File: src/rtl/lm75_temp_monitor_if.sv
// Sample/result bundle between the LM75 reader side and the temperature monitor.
// The master drives raw readings and consumes the monitor results.
interface lm75_temp_monitor_if;
  logic [15:0] temperature;
  logic        raw_valid;
  logic [15:0] avg_temp;
  logic        avg_valid;
  logic [15:0] last_temp;
  logic        alarm;
  logic        sample_error;
  logic        stale;

  modport master (
    output temperature, raw_valid,
    input  avg_temp, avg_valid, last_temp, alarm, sample_error, stale
  );

  modport slave (
    input  temperature, raw_valid,
    output avg_temp, avg_valid, last_temp, alarm, sample_error, stale
  );
endinterface

File: src/rtl/lm75_temp_monitor.sv
// LM75 temperature monitor: range check, power-of-two moving average,
// over-temperature alarm with hysteresis and stale-data detection.
module lm75_temp_monitor #(
  parameter int        AVG_LOG2       = 2,
  parameter int signed T_HIGH         = 160,
  parameter int signed T_LOW          = 150,
  parameter int        TIMEOUT_CYCLES = 1000000
) (
  input logic clk,
  input logic rst,
  lm75_temp_monitor_if.slave bus
);

  localparam int DEPTH = 1 << AVG_LOG2;
  localparam int SW    = 9 + AVG_LOG2;
  localparam int IW    = (AVG_LOG2 > 0) ? AVG_LOG2 : 1;
  localparam int CW    = $clog2(TIMEOUT_CYCLES + 1);

  localparam logic signed [8:0] tHigh  = 9'(T_HIGH);
  localparam logic signed [8:0] tLow   = 9'(T_LOW);
  localparam logic signed [8:0] minRaw = -9'sd110;
  localparam logic signed [8:0] maxRaw = 9'sd250;
  localparam logic [CW-1:0]     tMax   = CW'(TIMEOUT_CYCLES);
  localparam logic [IW-1:0]     idxMax = IW'(DEPTH - 1);

  logic signed [8:0]    rawSample;
  logic                 inRange;
  logic                 s1Valid;
  logic signed [8:0]    s1Sample;
  logic signed [8:0]    sampleBuf [DEPTH];
  logic [IW-1:0]        idx;
  logic                 primed;
  logic signed [SW-1:0] sum;
  logic signed [SW-1:0] sumNext;
  logic signed [8:0]    avgNext;
  logic [CW-1:0]        idleCnt;

  assign rawSample = bus.temperature[15:7];
  assign inRange   = (rawSample >= minRaw) && (rawSample <= maxRaw);

  // The first accepted sample after reset fills the whole window so the
  // average starts at that value instead of ramping up from zero.
  always_comb begin
    sumNext = sum;
    if (primed)
      sumNext = sum - SW'(sampleBuf[idx]) + SW'(s1Sample);
    else
      sumNext = SW'(s1Sample) <<< AVG_LOG2;
    avgNext = 9'(sumNext >>> AVG_LOG2);
  end

  always_ff @(posedge clk) begin
    if (rst) begin
      s1Valid          <= 1'b0;
      s1Sample         <= '0;
      sum              <= '0;
      idx              <= '0;
      primed           <= 1'b0;
      for (int i = 0; i < DEPTH; i++) sampleBuf[i] <= '0;
      bus.avg_temp     <= '0;
      bus.avg_valid    <= 1'b0;
      bus.last_temp    <= '0;
      bus.alarm        <= 1'b0;
      bus.sample_error <= 1'b0;
    end else begin
      s1Valid  <= bus.raw_valid && inRange;
      s1Sample <= rawSample;
      if (bus.raw_valid && !inRange)
        bus.sample_error <= 1'b1;

      bus.avg_valid <= s1Valid;
      if (s1Valid) begin
        sum           <= sumNext;
        bus.last_temp <= 16'(s1Sample);
        bus.avg_temp  <= 16'(avgNext);
        if (primed) begin
          sampleBuf[idx] <= s1Sample;
          idx            <= (idx == idxMax) ? '0 : idx + IW'(1);
        end else begin
          for (int i = 0; i < DEPTH; i++) sampleBuf[i] <= s1Sample;
          primed <= 1'b1;
        end
        if (avgNext >= tHigh)
          bus.alarm <= 1'b1;
        else if (avgNext < tLow)
          bus.alarm <= 1'b0;
      end
    end
  end

  // Any strobe, accepted or rejected, proves the reader is alive.
  always_ff @(posedge clk) begin
    if (rst)
      idleCnt <= '0;
    else if (bus.raw_valid)
      idleCnt <= '0;
    else if (idleCnt != tMax)
      idleCnt <= idleCnt + CW'(1);
  end

  assign bus.stale = (idleCnt == tMax);

endmodule
File: src/flat_wrapper.sv
// flat-port wrapper written by rule: the top's interface ports become plain ports
module lm75_temp_monitor_flat 
#(
  parameter int        AVG_LOG2       = 2,
  parameter int signed T_HIGH         = 160,
  parameter int signed T_LOW          = 150,
  parameter int        TIMEOUT_CYCLES = 1000000
)
  (clk, rst, bus_temperature, bus_raw_valid, bus_avg_temp, bus_avg_valid, bus_last_temp, bus_alarm, bus_sample_error, bus_stale);
  lm75_temp_monitor_if bus_i ();
  input logic clk;
  input logic rst;
  input wire logic [$bits(bus_i.temperature)-1:0] bus_temperature;
  input wire logic [$bits(bus_i.raw_valid)-1:0] bus_raw_valid;
  output wire logic [$bits(bus_i.avg_temp)-1:0] bus_avg_temp;
  output wire logic [$bits(bus_i.avg_valid)-1:0] bus_avg_valid;
  output wire logic [$bits(bus_i.last_temp)-1:0] bus_last_temp;
  output wire logic [$bits(bus_i.alarm)-1:0] bus_alarm;
  output wire logic [$bits(bus_i.sample_error)-1:0] bus_sample_error;
  output wire logic [$bits(bus_i.stale)-1:0] bus_stale;
  assign bus_i.temperature = bus_temperature;
  assign bus_i.raw_valid = bus_raw_valid;
  assign bus_avg_temp = bus_i.avg_temp;
  assign bus_avg_valid = bus_i.avg_valid;
  assign bus_last_temp = bus_i.last_temp;
  assign bus_alarm = bus_i.alarm;
  assign bus_sample_error = bus_i.sample_error;
  assign bus_stale = bus_i.stale;
  lm75_temp_monitor #(.AVG_LOG2(AVG_LOG2), .T_HIGH(T_HIGH), .T_LOW(T_LOW), .TIMEOUT_CYCLES(TIMEOUT_CYCLES)) u_core (.clk(clk), .rst(rst), .bus(bus_i));
endmodule
File: config.mk
export PLATFORM = ihp-sg13g2
export DESIGN_NAME = lm75_temp_monitor_flat
export DESIGN_NICKNAME = d
export VERILOG_FILES = /design/src/rtl/lm75_temp_monitor_if.sv /design/src/rtl/lm75_temp_monitor.sv /design/src/flat_wrapper.sv
export SDC_FILE = /design/constraint.sdc
export NUM_CORES = 1
export LEC_CHECK = 0
export ABC_AREA = 1
export BUFFER_PORTS_ARGS = -buffer_cell sg13g2_buf_2
export CAP_MARGIN = 20
export CORE_AREA = 18 18 144 171
export CTS_BUF_LIST = sg13g2_buf_2
export CTS_CLUSTER_DIAMETER = 100
export CTS_CLUSTER_SIZE = 5
export DETAILED_ROUTE_END_ITERATION = 6
export DIE_AREA = 0 0 162 189
export GPL_ROUTABILITY_DRIVEN = 1
export HOLD_SLACK_MARGIN = 0.02
export PLACE_DENSITY = 0.82
export SYNTH_ARGS = -nofsm -noshare
export SYNTH_HDL_FRONTEND = slang
export SYNTH_SLANG_ARGS = --single-unit
File: constraint.sdc
create_clock -name clk -period 2 [get_ports clk]
set_clock_uncertainty 0.1 [all_clocks]
set_input_delay 0 -clock clk [delete_from_list [all_inputs] [get_ports clk]]
set_output_delay 0 -clock clk [all_outputs]
set_load 0.01 [all_outputs]
==> flow_metrics.env, run 1 <==
export IMPL_vias=4671
export IMPL_pwr_density_cell_nw_per_um2=324
export IMPL_first_global_vias=4280
export IMPL_p_leak_nw=527
export IMPL_die_w_um=162
export IMPL_clk_pin_slew_worst_paths_ns=0.09
export IMPL_maxCapViolCount=0
export IMPL_p_switching_w=0.000688
export IMPL_drtIter0Drc=235
export IMPL_timing_setup_tns_ns=-0.666
export IMPL_tap_cells=0
export IMPL_hpwl_um=12400
export IMPL_vdd_ir_drop_max_mv=4.66
export IMPL_fmax_ghz=0.457
export IMPL_n_antenna_cell=0
export IMPL_slew_headroom_pct=89.0
export IMPL_antenna_found_initial=0
export IMPL_cp_data_arrival_time_ns=2.32
export IMPL_endpoint_kind="flop"
export IMPL_cp_slowest_cell="dfrbpq_2"
export IMPL_yosysUniqueCellTypes=30
export IMPL_die_y_um=189
export IMPL_worst_r2r_setup_slack_ns=-0.19
export IMPL_grt_pass1_wl_um=25900
export IMPL_hp_class="input port to flop"
export IMPL_hold_viol=0
export IMPL_path_cells="buf_8 > buf_8 > a21oi_1 > o21ai_1 > nand2_2 > xnor2_1 > nor2_2 > a21oi_2 > o21ai_1 > nand2_2 > nand2_2 > nand2_2 > nand3_1 > nand3_1 > nand2_2 > nand2_2 > nand2_2 > nand2_2 > nand2_2 > nand3_1 > nand2_2 > nand3_1 > a21oi_2"
export IMPL_critPathMaxFanout=7
export IMPL_min_period_ns=2.19
export IMPL_startpoint_type="flop"
export IMPL_placed_area_um2=10500
export IMPL_io_pins=55
export IMPL_ant_nets=0
export IMPL_drv_fanout=1
export IMPL_hold_depth=3
export IMPL_drive_gt1_share_pct=17.9
export IMPL_vias_per_cell=5.20
export IMPL_port_buffers=47
export IMPL_final_area_um2=11600
export IMPL_p_seq_share_pct=69.6
export IMPL_coreArea_um2=19000
export IMPL_yosysSeqAreaShare_pct=49.8
export IMPL_dp_cells=806
export IMPL_cts_root_buf="buf_2"
export IMPL_place_ws_ns=-0.123
export IMPL_drtPass1Iterations=4
export IMPL_violations="fanout limit, setup timing"
export IMPL_netlist_instances=627
export IMPL_remaining_drc_errors=0
export IMPL_grt_max_degree=17
export IMPL_swShare_pct=18.4
export IMPL_start_util_pct=48.6
export IMPL_insertion_delay_ns=0.35
export IMPL_htreeDepth=4
export IMPL_drv_slew=0
export IMPL_routed_wirelength_um=17400
export IMPL_p_int_w=0.00305
export IMPL_p_clk_share_pct=18.8
export IMPL_avgSynthCellArea_um2=14.8
export IMPL_cts_sinks=94
export IMPL_die_area_um2=30600
export IMPL_status="finished, violations left"
export IMPL_rows=40
export IMPL_grt_ovfl_total=0
export IMPL_grtUsageTotal_pct=7.34
export IMPL_synth_area_um2=9250
export IMPL_fin_nets=905
export IMPL_place_gp_congestion=0.521
export IMPL_cpPeakStageDelay_ns=0.29
export IMPL_timing_hold_ws_ns=0.0927
export IMPL_instances_no_fill=899
export IMPL_cpMostUsedCell="nand2_2"
export IMPL_syn_to_final_growth_pct=24.9
export IMPL_cts_made_buffers=17
export IMPL_final_cell_mix="buf_1, tiehi, dfrbpq_1"
export IMPL_synth_seq_cells=94
export IMPL_rsz0062_at_grt="true"
export IMPL_yosysWarnings=1
export IMPL_tightestPinTransition_ns=0.276
export IMPL_critical_path_class="flop to flop"
export IMPL_crit_required_ns=2.13
export IMPL_min_period_over_period_pct=109
export IMPL_final_common_cell="buf_1"
export IMPL_timing_final_ws_setup_ns=-0.189
export IMPL_wl_per_cell_um=19.4
export IMPL_clockBufferDepth=2
export IMPL_cts_tree="built"
export IMPL_pwr_share_comb_pct=11.6
export IMPL_ff2ff_path_depth=23
export IMPL_setup_viol=8
cells by family after synthesis:
group / synth area share [%]
and+or+nand+nor: 23.5
DFF: 49.8
other: 0.0785
buffers and inverters: 10.0
AOI/OAI and AO/OA: 13.6
xor gates and xnor gates: 2.98
state kept, by name, summed over array words and instances, names as in the netlist, named ones only:
register and flops:
u_core.bus.alarm 1, u_core.bus.avg_temp 9, u_core.bus.avg_valid 1, u_core.bus.last_temp 9
u_core.bus.sample_error 1, u_core.idleCnt 20, u_core.idx 2, u_core.primed 1
u_core.s1Sample 9, u_core.s1Valid 1, u_core.sampleBuf 36, u_core.sum 2
critical path: cells and delay by family, from the launching register on:
kind / cells / cell delay, ns
compound gates: 5 / 0.40
xor+xnor: 1 / 0.13
buf+inv: 2 / 0.18
flops: 1 / 0.29
simple gates: 15 / 0.97
path summary, 6_finish.rpt:
kind | startpoint | to
min reg2reg | u_core.idleCnt[0]$_SDFFE_PP0P_ | u_core.idleCnt[0]$_SDFFE_PP0P_
max | flop | u_core.bus.alarm$_SDFFE_PP0P_
min | rst | u_core.bus.avg_temp[0]$_SDFFE_PP0P_
max reg2reg | flop | u_core.bus.alarm$_SDFFE_PP0P_
synth_stat cells, drive strengths merged:
cell type,number,area share [%]
nand2b,9,1.0
buf,41,5.1
nor4,3,0.35
dfrbpq,94,50
nor3,25,2.5
inv,77,4.9
a22oi,1,0.12
nand2,118,10
xnor2,14,2.2
or2,3,0.29
nand3b,1,0.14
nor2,57,4.7
nand3,27,2.6
o21ai,76,7.5
a21oi,58,5.9
xor2,5,0.78
nand4,1,0.12
nor2b,15,1.6
tiehi,1,0.078
a221oi,1,0.16
routing by layer:
metal   vias up  global-route usage [%]  routed length (um)
Metal3      113                    10.7                6740
Metal1     2506                       -                   -
Metal5        -                       0                   0
Metal2     2052                    19.3                9820
Metal4        0                   0.395                 839
per-stage QoR:
step	util (%)	power (W)
2_1_floorplan	-	0.00292
3_3_place_gp	55.3	0.00304
3_5_place_dp	55.3	0.00304
4_1_cts	58.5	0.00374
5_1_grt	60.8	0.00387
6_report	60.8	0.00374
layout make-up:
cell class              instances  area, um^2
fillers                      1001        7460
flip-flops and latches         94        4610
multi-input cells             414        3790
repair buffers                188        1730
tie cells                      94         682
inverters                      77         457
clock buffers                  30         272
clock inverters                 2        10.9
repair_timing:
action / 4_1_cts / 5_1_grt
hold buffers: 18 / 2
pin swaps: 7 / 14
endpoints found under the setup margin: 3 / 12
setup buffers: 2 / 40
endpoints found under the hold margin: 42 / 2
resized for setup: 3 / 28
power by group through the flow:
stage	Clock, W	Sequential, W	Combinational, W
3_3_place_gp	0	0.00266	0.000378
6_report	0.000705	0.00260	0.000434
4_1_cts	0.000727	0.00260	0.000410
2_1_floorplan	0	0.00265	0.000273
5_1_grt	0.000794	0.00260	0.000483
3_5_place_dp	0	0.00266	0.000386
No activity file was read; power rests on OpenSTA's default activity.
==> run 2, diff against run 1 <==
--- a/config.mk
+++ b/config.mk
@@ -16,7 +16,7 @@
 export DIE_AREA = 0 0 162 189
 export GPL_ROUTABILITY_DRIVEN = 1
 export HOLD_SLACK_MARGIN = 0.02
-export PLACE_DENSITY = 0.82
+export PLACE_DENSITY = 0.79
 export SYNTH_ARGS = -nofsm -noshare
 export SYNTH_HDL_FRONTEND = slang
 export SYNTH_SLANG_ARGS = --single-unit
==> constraint.sdc (replaced) <==
create_clock -name clk -period 2.7 [get_ports clk]
set_clock_uncertainty 0.1 [all_clocks]
set_input_delay 0 -clock clk [delete_from_list [all_inputs] [get_ports clk]]
set_output_delay 0 -clock clk [all_outputs]
set_load 0.01 [all_outputs]
==> run 2 against run 1 <==
  * The run ends with fanout limit unresolved
  * Routed wire length fell by 6.6%
  * Critical path type unchanged
  * Worst setup slack improved by 0.45 ns
  * Via count down 7.4%
  * Fmax is 10% lower
  * Global-route usage is 0.074 points higher
  * Highest routed layer is now Metal5
==> flow_metrics.env, run 2 (synthesis gave the netlist of run 1 again) <==
export IMPL_cpLargestDelayFamily="simple AND/OR/NAND/NOR gates"
export IMPL_endpoint_kind="flop"
export IMPL_p_total_w=0.00263
export IMPL_path_cells="buf_2 > a21oi_1 > o21ai_1 > nand2_2 > xnor2_1 > nor2_2 > a21oi_2 > o21ai_1 > nand2_2 > nand2_2 > nand2_2 > nand3_1 > nand3_1 > nand2_2 > nand2_2 > nand2_2 > nand2_1 > nand2_1 > nand3_1 > nand2_2 > nand3_1 > a21oi_2"
export IMPL_cts_root_buf="buf_2"
export IMPL_cpMostUsedCell="nand2_2"
export IMPL_hold_depth=4
export IMPL_die_y_um=189
export IMPL_whs_endpoint="u_core.s1Sample[6]$_SDFF_PP0_"
export IMPL_worst_r2r_setup_slack_ns=0.26
export IMPL_critical_path_class="flop to flop"
export IMPL_largest_register="u_core.sampleBuf"
export IMPL_tightestPinTransition_ns=0.246
export IMPL_port_buffers=47
export IMPL_fin_nets=812
export IMPL_startpoint_type="flop"
export IMPL_largest_register_ffs=36
export IMPL_vdd_ir_drop_max_mv=3.44
export IMPL_utilization_pct=55.3
export IMPL_ant_nets=0
export IMPL_setup_viol=0
export IMPL_rsz0062_at_grt="false"
export IMPL_n_antenna_cell=0
export IMPL_first_global_vias=4117
export IMPL_grtUsageTotal_pct=7.41
export IMPL_syn_to_final_growth_pct=13.7
export IMPL_drive_gt1_share_pct=14.2
export IMPL_critPathBufInv=1
export IMPL_min_delay_start="bus_temperature[13]"
export IMPL_grt_ovfl_total=0
export IMPL_cpPeakStageDelay_ns=0.30
export IMPL_hpwl_um=12900
export IMPL_min_period_over_period_pct=90.5
export IMPL_cts_made_buffers=17
export IMPL_cts_sinks=94
export IMPL_die_area_um2=30600
export IMPL_critPathMaxFanout=7
export IMPL_grt_pass1_wl_um=26000
export IMPL_largest_registers="u_core.sampleBuf x36, u_core.idleCnt x20"
export IMPL_tap_cells=0
export IMPL_wl_metal2_um=9200
export IMPL_hold_viol=0
export IMPL_routed_wirelength_um=16300
export IMPL_metal3_length_um=6220
export IMPL_ff2ff_path_depth=22
export IMPL_drtIter0Drc=331
export IMPL_wl_per_cell_um=20.5
export IMPL_place_gp_congestion=0.526
export IMPL_cp_slowest_cell="dfrbpq_1"
export IMPL_clk_pin_slew_worst_paths_ns=0.08
export IMPL_r2r_end="u_core.bus.alarm$_SDFFE_PP0P_"
export IMPL_timing_setup_tns_ns=0
export IMPL_clockBufferDepth=2
export IMPL_slew_headroom_pct=90.2
export IMPL_pwr_density_cell_nw_per_um2=250
export IMPL_hp_class="input port to flop"
export IMPL_crit_required_ns=2.82
export IMPL_drv_fanout=1
export IMPL_cp_num_cells=22
export IMPL_rows=40
export IMPL_die_w_um=162
export IMPL_drv_slew=0
export IMPL_coreArea_um2=19000
export IMPL_violations="fanout limit"
export IMPL_grt_max_degree=17
export IMPL_fmax_ghz=0.409
export IMPL_insertion_delay_ns=0.35
export IMPL_io_pins=55
export IMPL_vias=4324
export IMPL_p_leak_nw=573
export IMPL_final_cell_mix="nand2_1, tiehi, dfrbpq_1"
export IMPL_cp_data_arrival_time_ns=2.57
export IMPL_start_util_pct=48.6
export IMPL_htreeDepth=4
export IMPL_remaining_drc_errors=0
export IMPL_min_period_ns=2.44
export IMPL_cts_tree="built"
export IMPL_antenna_found_initial=0
export IMPL_vias_per_cell=5.45
export IMPL_maxCapViolCount=0
export IMPL_wl_metal4_um=813
export IMPL_status="finished, violations left"
export IMPL_drtPass1Iterations=4
==> run 2: changes by cell type in the layout (fill, tap and decap cells not counted), sizes merged <==
cell         change
buf            -100
dlygate4sd3      -6
==> run 2: worst min-delay path, cell delays in order <==
cell and delay, ns:
dlygate4sd3_1 0.36, buf_2 0.09, inv_1 0.03, nor2_1 0.04
==> run 2: repair_timing <==
item,CTS,global route
endpoints found under the hold margin,37,3
resized for setup,0,3
endpoints found under the setup margin,0,2
hold buffers,11,2
setup buffers,0,0
==> run 2: how the worst max path moves through the flow <==
stage	start	to	slack, ns
detailed placement	flop	u_core.bus.alarm$_SDFFE_PP0P_	0.21
floorplan	flop	u_core.bus.alarm$_SDFFE_PP0P_	0.66
CTS	flop	u_core.bus.alarm$_SDFFE_PP0P_	0.16
finish	flop	u_core.bus.alarm$_SDFFE_PP0P_	0.26
global placement	flop	u_core.bus.alarm$_SDFFE_PP0P_	0.29
global route	flop	u_core.bus.alarm$_SDFFE_PP0P_	0.02
==> run 2: power by group <==
group | switching [W] | total [W] | internal [W]
clock | 0.000289 | 0.000415 | 0.000125
combinational | 0.000179 | 0.000287 | 0.000108
sequential | 0.0000180 | 0.00193 | 0.00191
total | 0.000486 | 0.00263 | 0.00214
==> run 2: stage by stage <==
| stage | worst slack (ns) | area, um^2 | instances | hold WS (ns) |
|---|---|---|---|---|
| finish | 0.258 | 10500 | 793 | 0.0938 |
| global route | 0.0223 | 10500 | 793 | 0.0269 |
| global placement | 0.287 | 10100 | 761 | 0.0610 |
| detailed placement | 0.208 | 10100 | 761 | 0.0636 |
| CTS | 0.159 | 10500 | 791 | 0.0388 |
| floorplan | 0.655 | 9920 | 720 | -0.0203 |
==> run 2: layer usage <==
| layer | vias to the layer above | share of wire, % | global-route usage [%] |
|---|---|---|---|
| Metal3 | 117 | 38 | 10.1 |
| Metal4 | 2 | 5.0 | 0 |
| Metal2 | 1902 | 57 | 20.7 |
| Metal5 | - | 0.10 | 0 |
| Metal1 | 2303 | - | - |
==> run 2: layout make-up <==
class,instances,area [um^2]
clock buffers,17,154
clock inverters,2,10.9
fillers,1060,8500
inverters,77,454
multi-input cells,414,3710
flip-flops and latches,94,4610
tie cells,94,682
repair buffers,95,896
==> run 3, diff against run 2 <==
--- a/config.mk
+++ b/config.mk
@@ -8,15 +8,16 @@
 export ABC_AREA = 1
 export BUFFER_PORTS_ARGS = -buffer_cell sg13g2_buf_2
 export CAP_MARGIN = 20
-export CORE_AREA = 18 18 144 171
+export CORE_AREA = 18 18 142 170
 export CTS_BUF_LIST = sg13g2_buf_2
 export CTS_CLUSTER_DIAMETER = 100
 export CTS_CLUSTER_SIZE = 5
 export DETAILED_ROUTE_END_ITERATION = 6
-export DIE_AREA = 0 0 162 189
+export DIE_AREA = 0 0 160 188
 export GPL_ROUTABILITY_DRIVEN = 1
 export HOLD_SLACK_MARGIN = 0.02
-export PLACE_DENSITY = 0.79
+export PLACE_DENSITY = 0.8
+export SETUP_SLACK_MARGIN = 0.4
 export SYNTH_ARGS = -nofsm -noshare
 export SYNTH_HDL_FRONTEND = slang
 export SYNTH_SLANG_ARGS = --single-unit
==> run 3 against run 2 <==
  * The run still ends with fanout limit unresolved
  * Register-to-register slack improved by 0.10 ns
  * Final cell count grew 2.6%
  * Non-clock buffer count grew 21
  * Combinational power rose by 8.4%
  * First-iteration DRC count fell by 35%
  * Highest routed layer unchanged
==> flow_metrics.env, run 3 (synthesis gave the netlist of run 1 again) <==
export IMPL_io_pins=55
export IMPL_drtPass1Iterations=5
export IMPL_drtIter0Drc=215
export IMPL_clk_pin_slew_worst_paths_ns=0.08
export IMPL_grtUsageTotal_pct=7.55
export IMPL_port_buffers=47
export IMPL_min_delay_start="bus_temperature[7]"
export IMPL_critPathMaxFanout=8
export IMPL_pwr_density_cell_nw_per_um2=245
export IMPL_die_y_um=188
export IMPL_start_util_pct=50.9
export IMPL_first_global_vias=4409
export IMPL_cts_root_buf="buf_2"
export IMPL_clockBufferDepth=2
export IMPL_largest_register_ffs=36
export IMPL_critical_path_class="flop to flop"
export IMPL_min_period_over_period_pct=86.7
export IMPL_wl_metal2_um=9370
export IMPL_status="finished, violations left"
export IMPL_largest_registers="u_core.sampleBuf x36, u_core.idleCnt x20"
export IMPL_setup_viol=0
export IMPL_cts_sinks=94
export IMPL_hpwl_um=12700
export IMPL_startpoint_type="flop"
export IMPL_die_area_um2=30100
export IMPL_vias=4483
export IMPL_metal3_length_um=6520
export IMPL_wl_per_cell_um=20.5
export IMPL_final_cell_mix="tiehi, nand2_1, dfrbpq_1"
export IMPL_wl_metal4_um=794
export IMPL_routed_wirelength_um=16700
export IMPL_p_leak_nw=509
export IMPL_grt_busiest_layer="Metal2"
export IMPL_endpoint_kind="flop"
export IMPL_die_w_um=160
export IMPL_drive_gt1_share_pct=16.7
export IMPL_insertion_delay_ns=0.35
export IMPL_vdd_ir_drop_max_mv=5.07
export IMPL_timing_final_ws_setup_ns=0.360
export IMPL_rows=39
export IMPL_violations="fanout limit"
export IMPL_n_antenna_cell=0
export IMPL_remaining_drc_errors=0
export IMPL_cts_made_buffers=17
export IMPL_vias_per_cell=5.51
export IMPL_grt_util_metal3_pct=11.1
export IMPL_fmax_ghz=0.427
export IMPL_tap_cells=0
export IMPL_crit_required_ns=2.82
export IMPL_timing_setup_tns_ns=0
export IMPL_largest_register="u_core.sampleBuf"
export IMPL_cts_tree="built"
export IMPL_slew_headroom_pct=88.2
export IMPL_antenna_found_initial=0
export IMPL_hp_class="input port to flop"
export IMPL_fin_nets=833
export IMPL_final_common_cell="tiehi"
export IMPL_grt_pass1_wl_um=26700
export IMPL_grtUsagemetal2_pct=20.1
export IMPL_use_metal4_pct=0.0447
export IMPL_maxCapViolCount=0
export IMPL_place_gp_congestion=0.535
export IMPL_htreeDepth=4
export IMPL_coreArea_um2=18200
export IMPL_cp_data_arrival_time_ns=2.46
export IMPL_rsz0062_at_grt="true"
export IMPL_ant_nets=0
export IMPL_drv_fanout=1
export IMPL_tightestPinTransition_ns=0.295
export IMPL_grt_max_degree=17
export IMPL_syn_to_final_growth_pct=16.6
export IMPL_drv_slew=0
export IMPL_num_fill_cells=983
export IMPL_hold_viol=0
export IMPL_grt_ovfl_total=0
export IMPL_min_period_ns=2.34
export IMPL_place_ws_ns=0.270
==> run 3: worst max-delay path, cell delays in order, from the launching register on <==
cell      delay (ns)
dfrbpq_2        0.23
buf_8           0.10
inv_8           0.03
nand2_2         0.02
nand3_1         0.11
nand2_1         0.08
xnor2_1         0.13
xnor2_1         0.17
xnor2_1         0.12
o21ai_1         0.19
nand2_2         0.08
nand2_2         0.05
nand2_2         0.05
nand3_1         0.06
buf_1           0.08
buf_1           0.06
nand2_1         0.06
xnor2_1         0.11
a21oi_2         0.08
nand3_1         0.08
nand2_1         0.05
nand3_1         0.10
a21oi_2         0.08
==> run 3: worst paths after layout <==
path / endpoint / slack (ns) / depth (start not counted)
hold / removal: u_core.s1Sample[0]$_SDFF_PP0_ / 0.10 / 4
setup reg to reg: u_core.bus.alarm$_SDFFE_PP0P_ / 0.36 / 22
setup / recovery: u_core.bus.alarm$_SDFFE_PP0P_ / 0.36 / 22
hold reg to reg: u_core.idleCnt[0]$_SDFFE_PP0P_ / 0.18 / 1
==> run 3: where the power goes <==
group | internal [W] | total [W] | switching (W)
clock | 0.000125 | 0.000406 | 0.000280
sequential | 0.00191 | 0.00193 | 0.0000189
combinational | 0.000123 | 0.000311 | 0.000188
total | 0.00216 | 0.00265 | 0.000487
==> run 3: stage by stage <==
stage          hold WS (ns)  total power (W)  std cells  instance area [um^2]  utilization (%)
2_1_floorplan       -0.0203          0.00217        720                  9920                -
3_3_place_gp         0.0664          0.00222        758                 10100             55.6
3_5_place_dp         0.0669          0.00223        758                 10100             55.6
4_1_cts              0.0694          0.00264        797                 10600             58.1
5_1_grt              0.0455          0.00275        814                 10800             59.3
6_report              0.102          0.00265        814                 10800             59.3
==> run 3: cell type report <==
type | count | area, um^2 | area share [%]
clock buffer | 17 | 154 | 1.43
clock inverter | 2 | 10.9 | 0.101
inverter | 77 | 455 | 4.22
multi-input combinational | 414 | 3760 | 34.8
sequential | 94 | 4610 | 42.8
tie | 94 | 682 | 6.33
timing repair buffer | 116 | 1110 | 10.3
==> run 3: per-layer routing <==
metal | share of wire, % | vias to the layer above
Metal5 | 0.24 | -
Metal4 | 4.7 | 8
Metal2 | 56 | 1961
Metal1 | - | 2353
Metal3 | 39 | 161
==> run 3: what timing repair did <==
action / in CTS / in global routing
hold buffers: 11 / 0
endpoints found under the setup margin: 3 / 5
setup buffers: 9 / 17
cloned: 0 / 0
hold endpoints to repair: 58 / 0
pin swaps: 5 / 17
gates resized for setup: 9 / 21
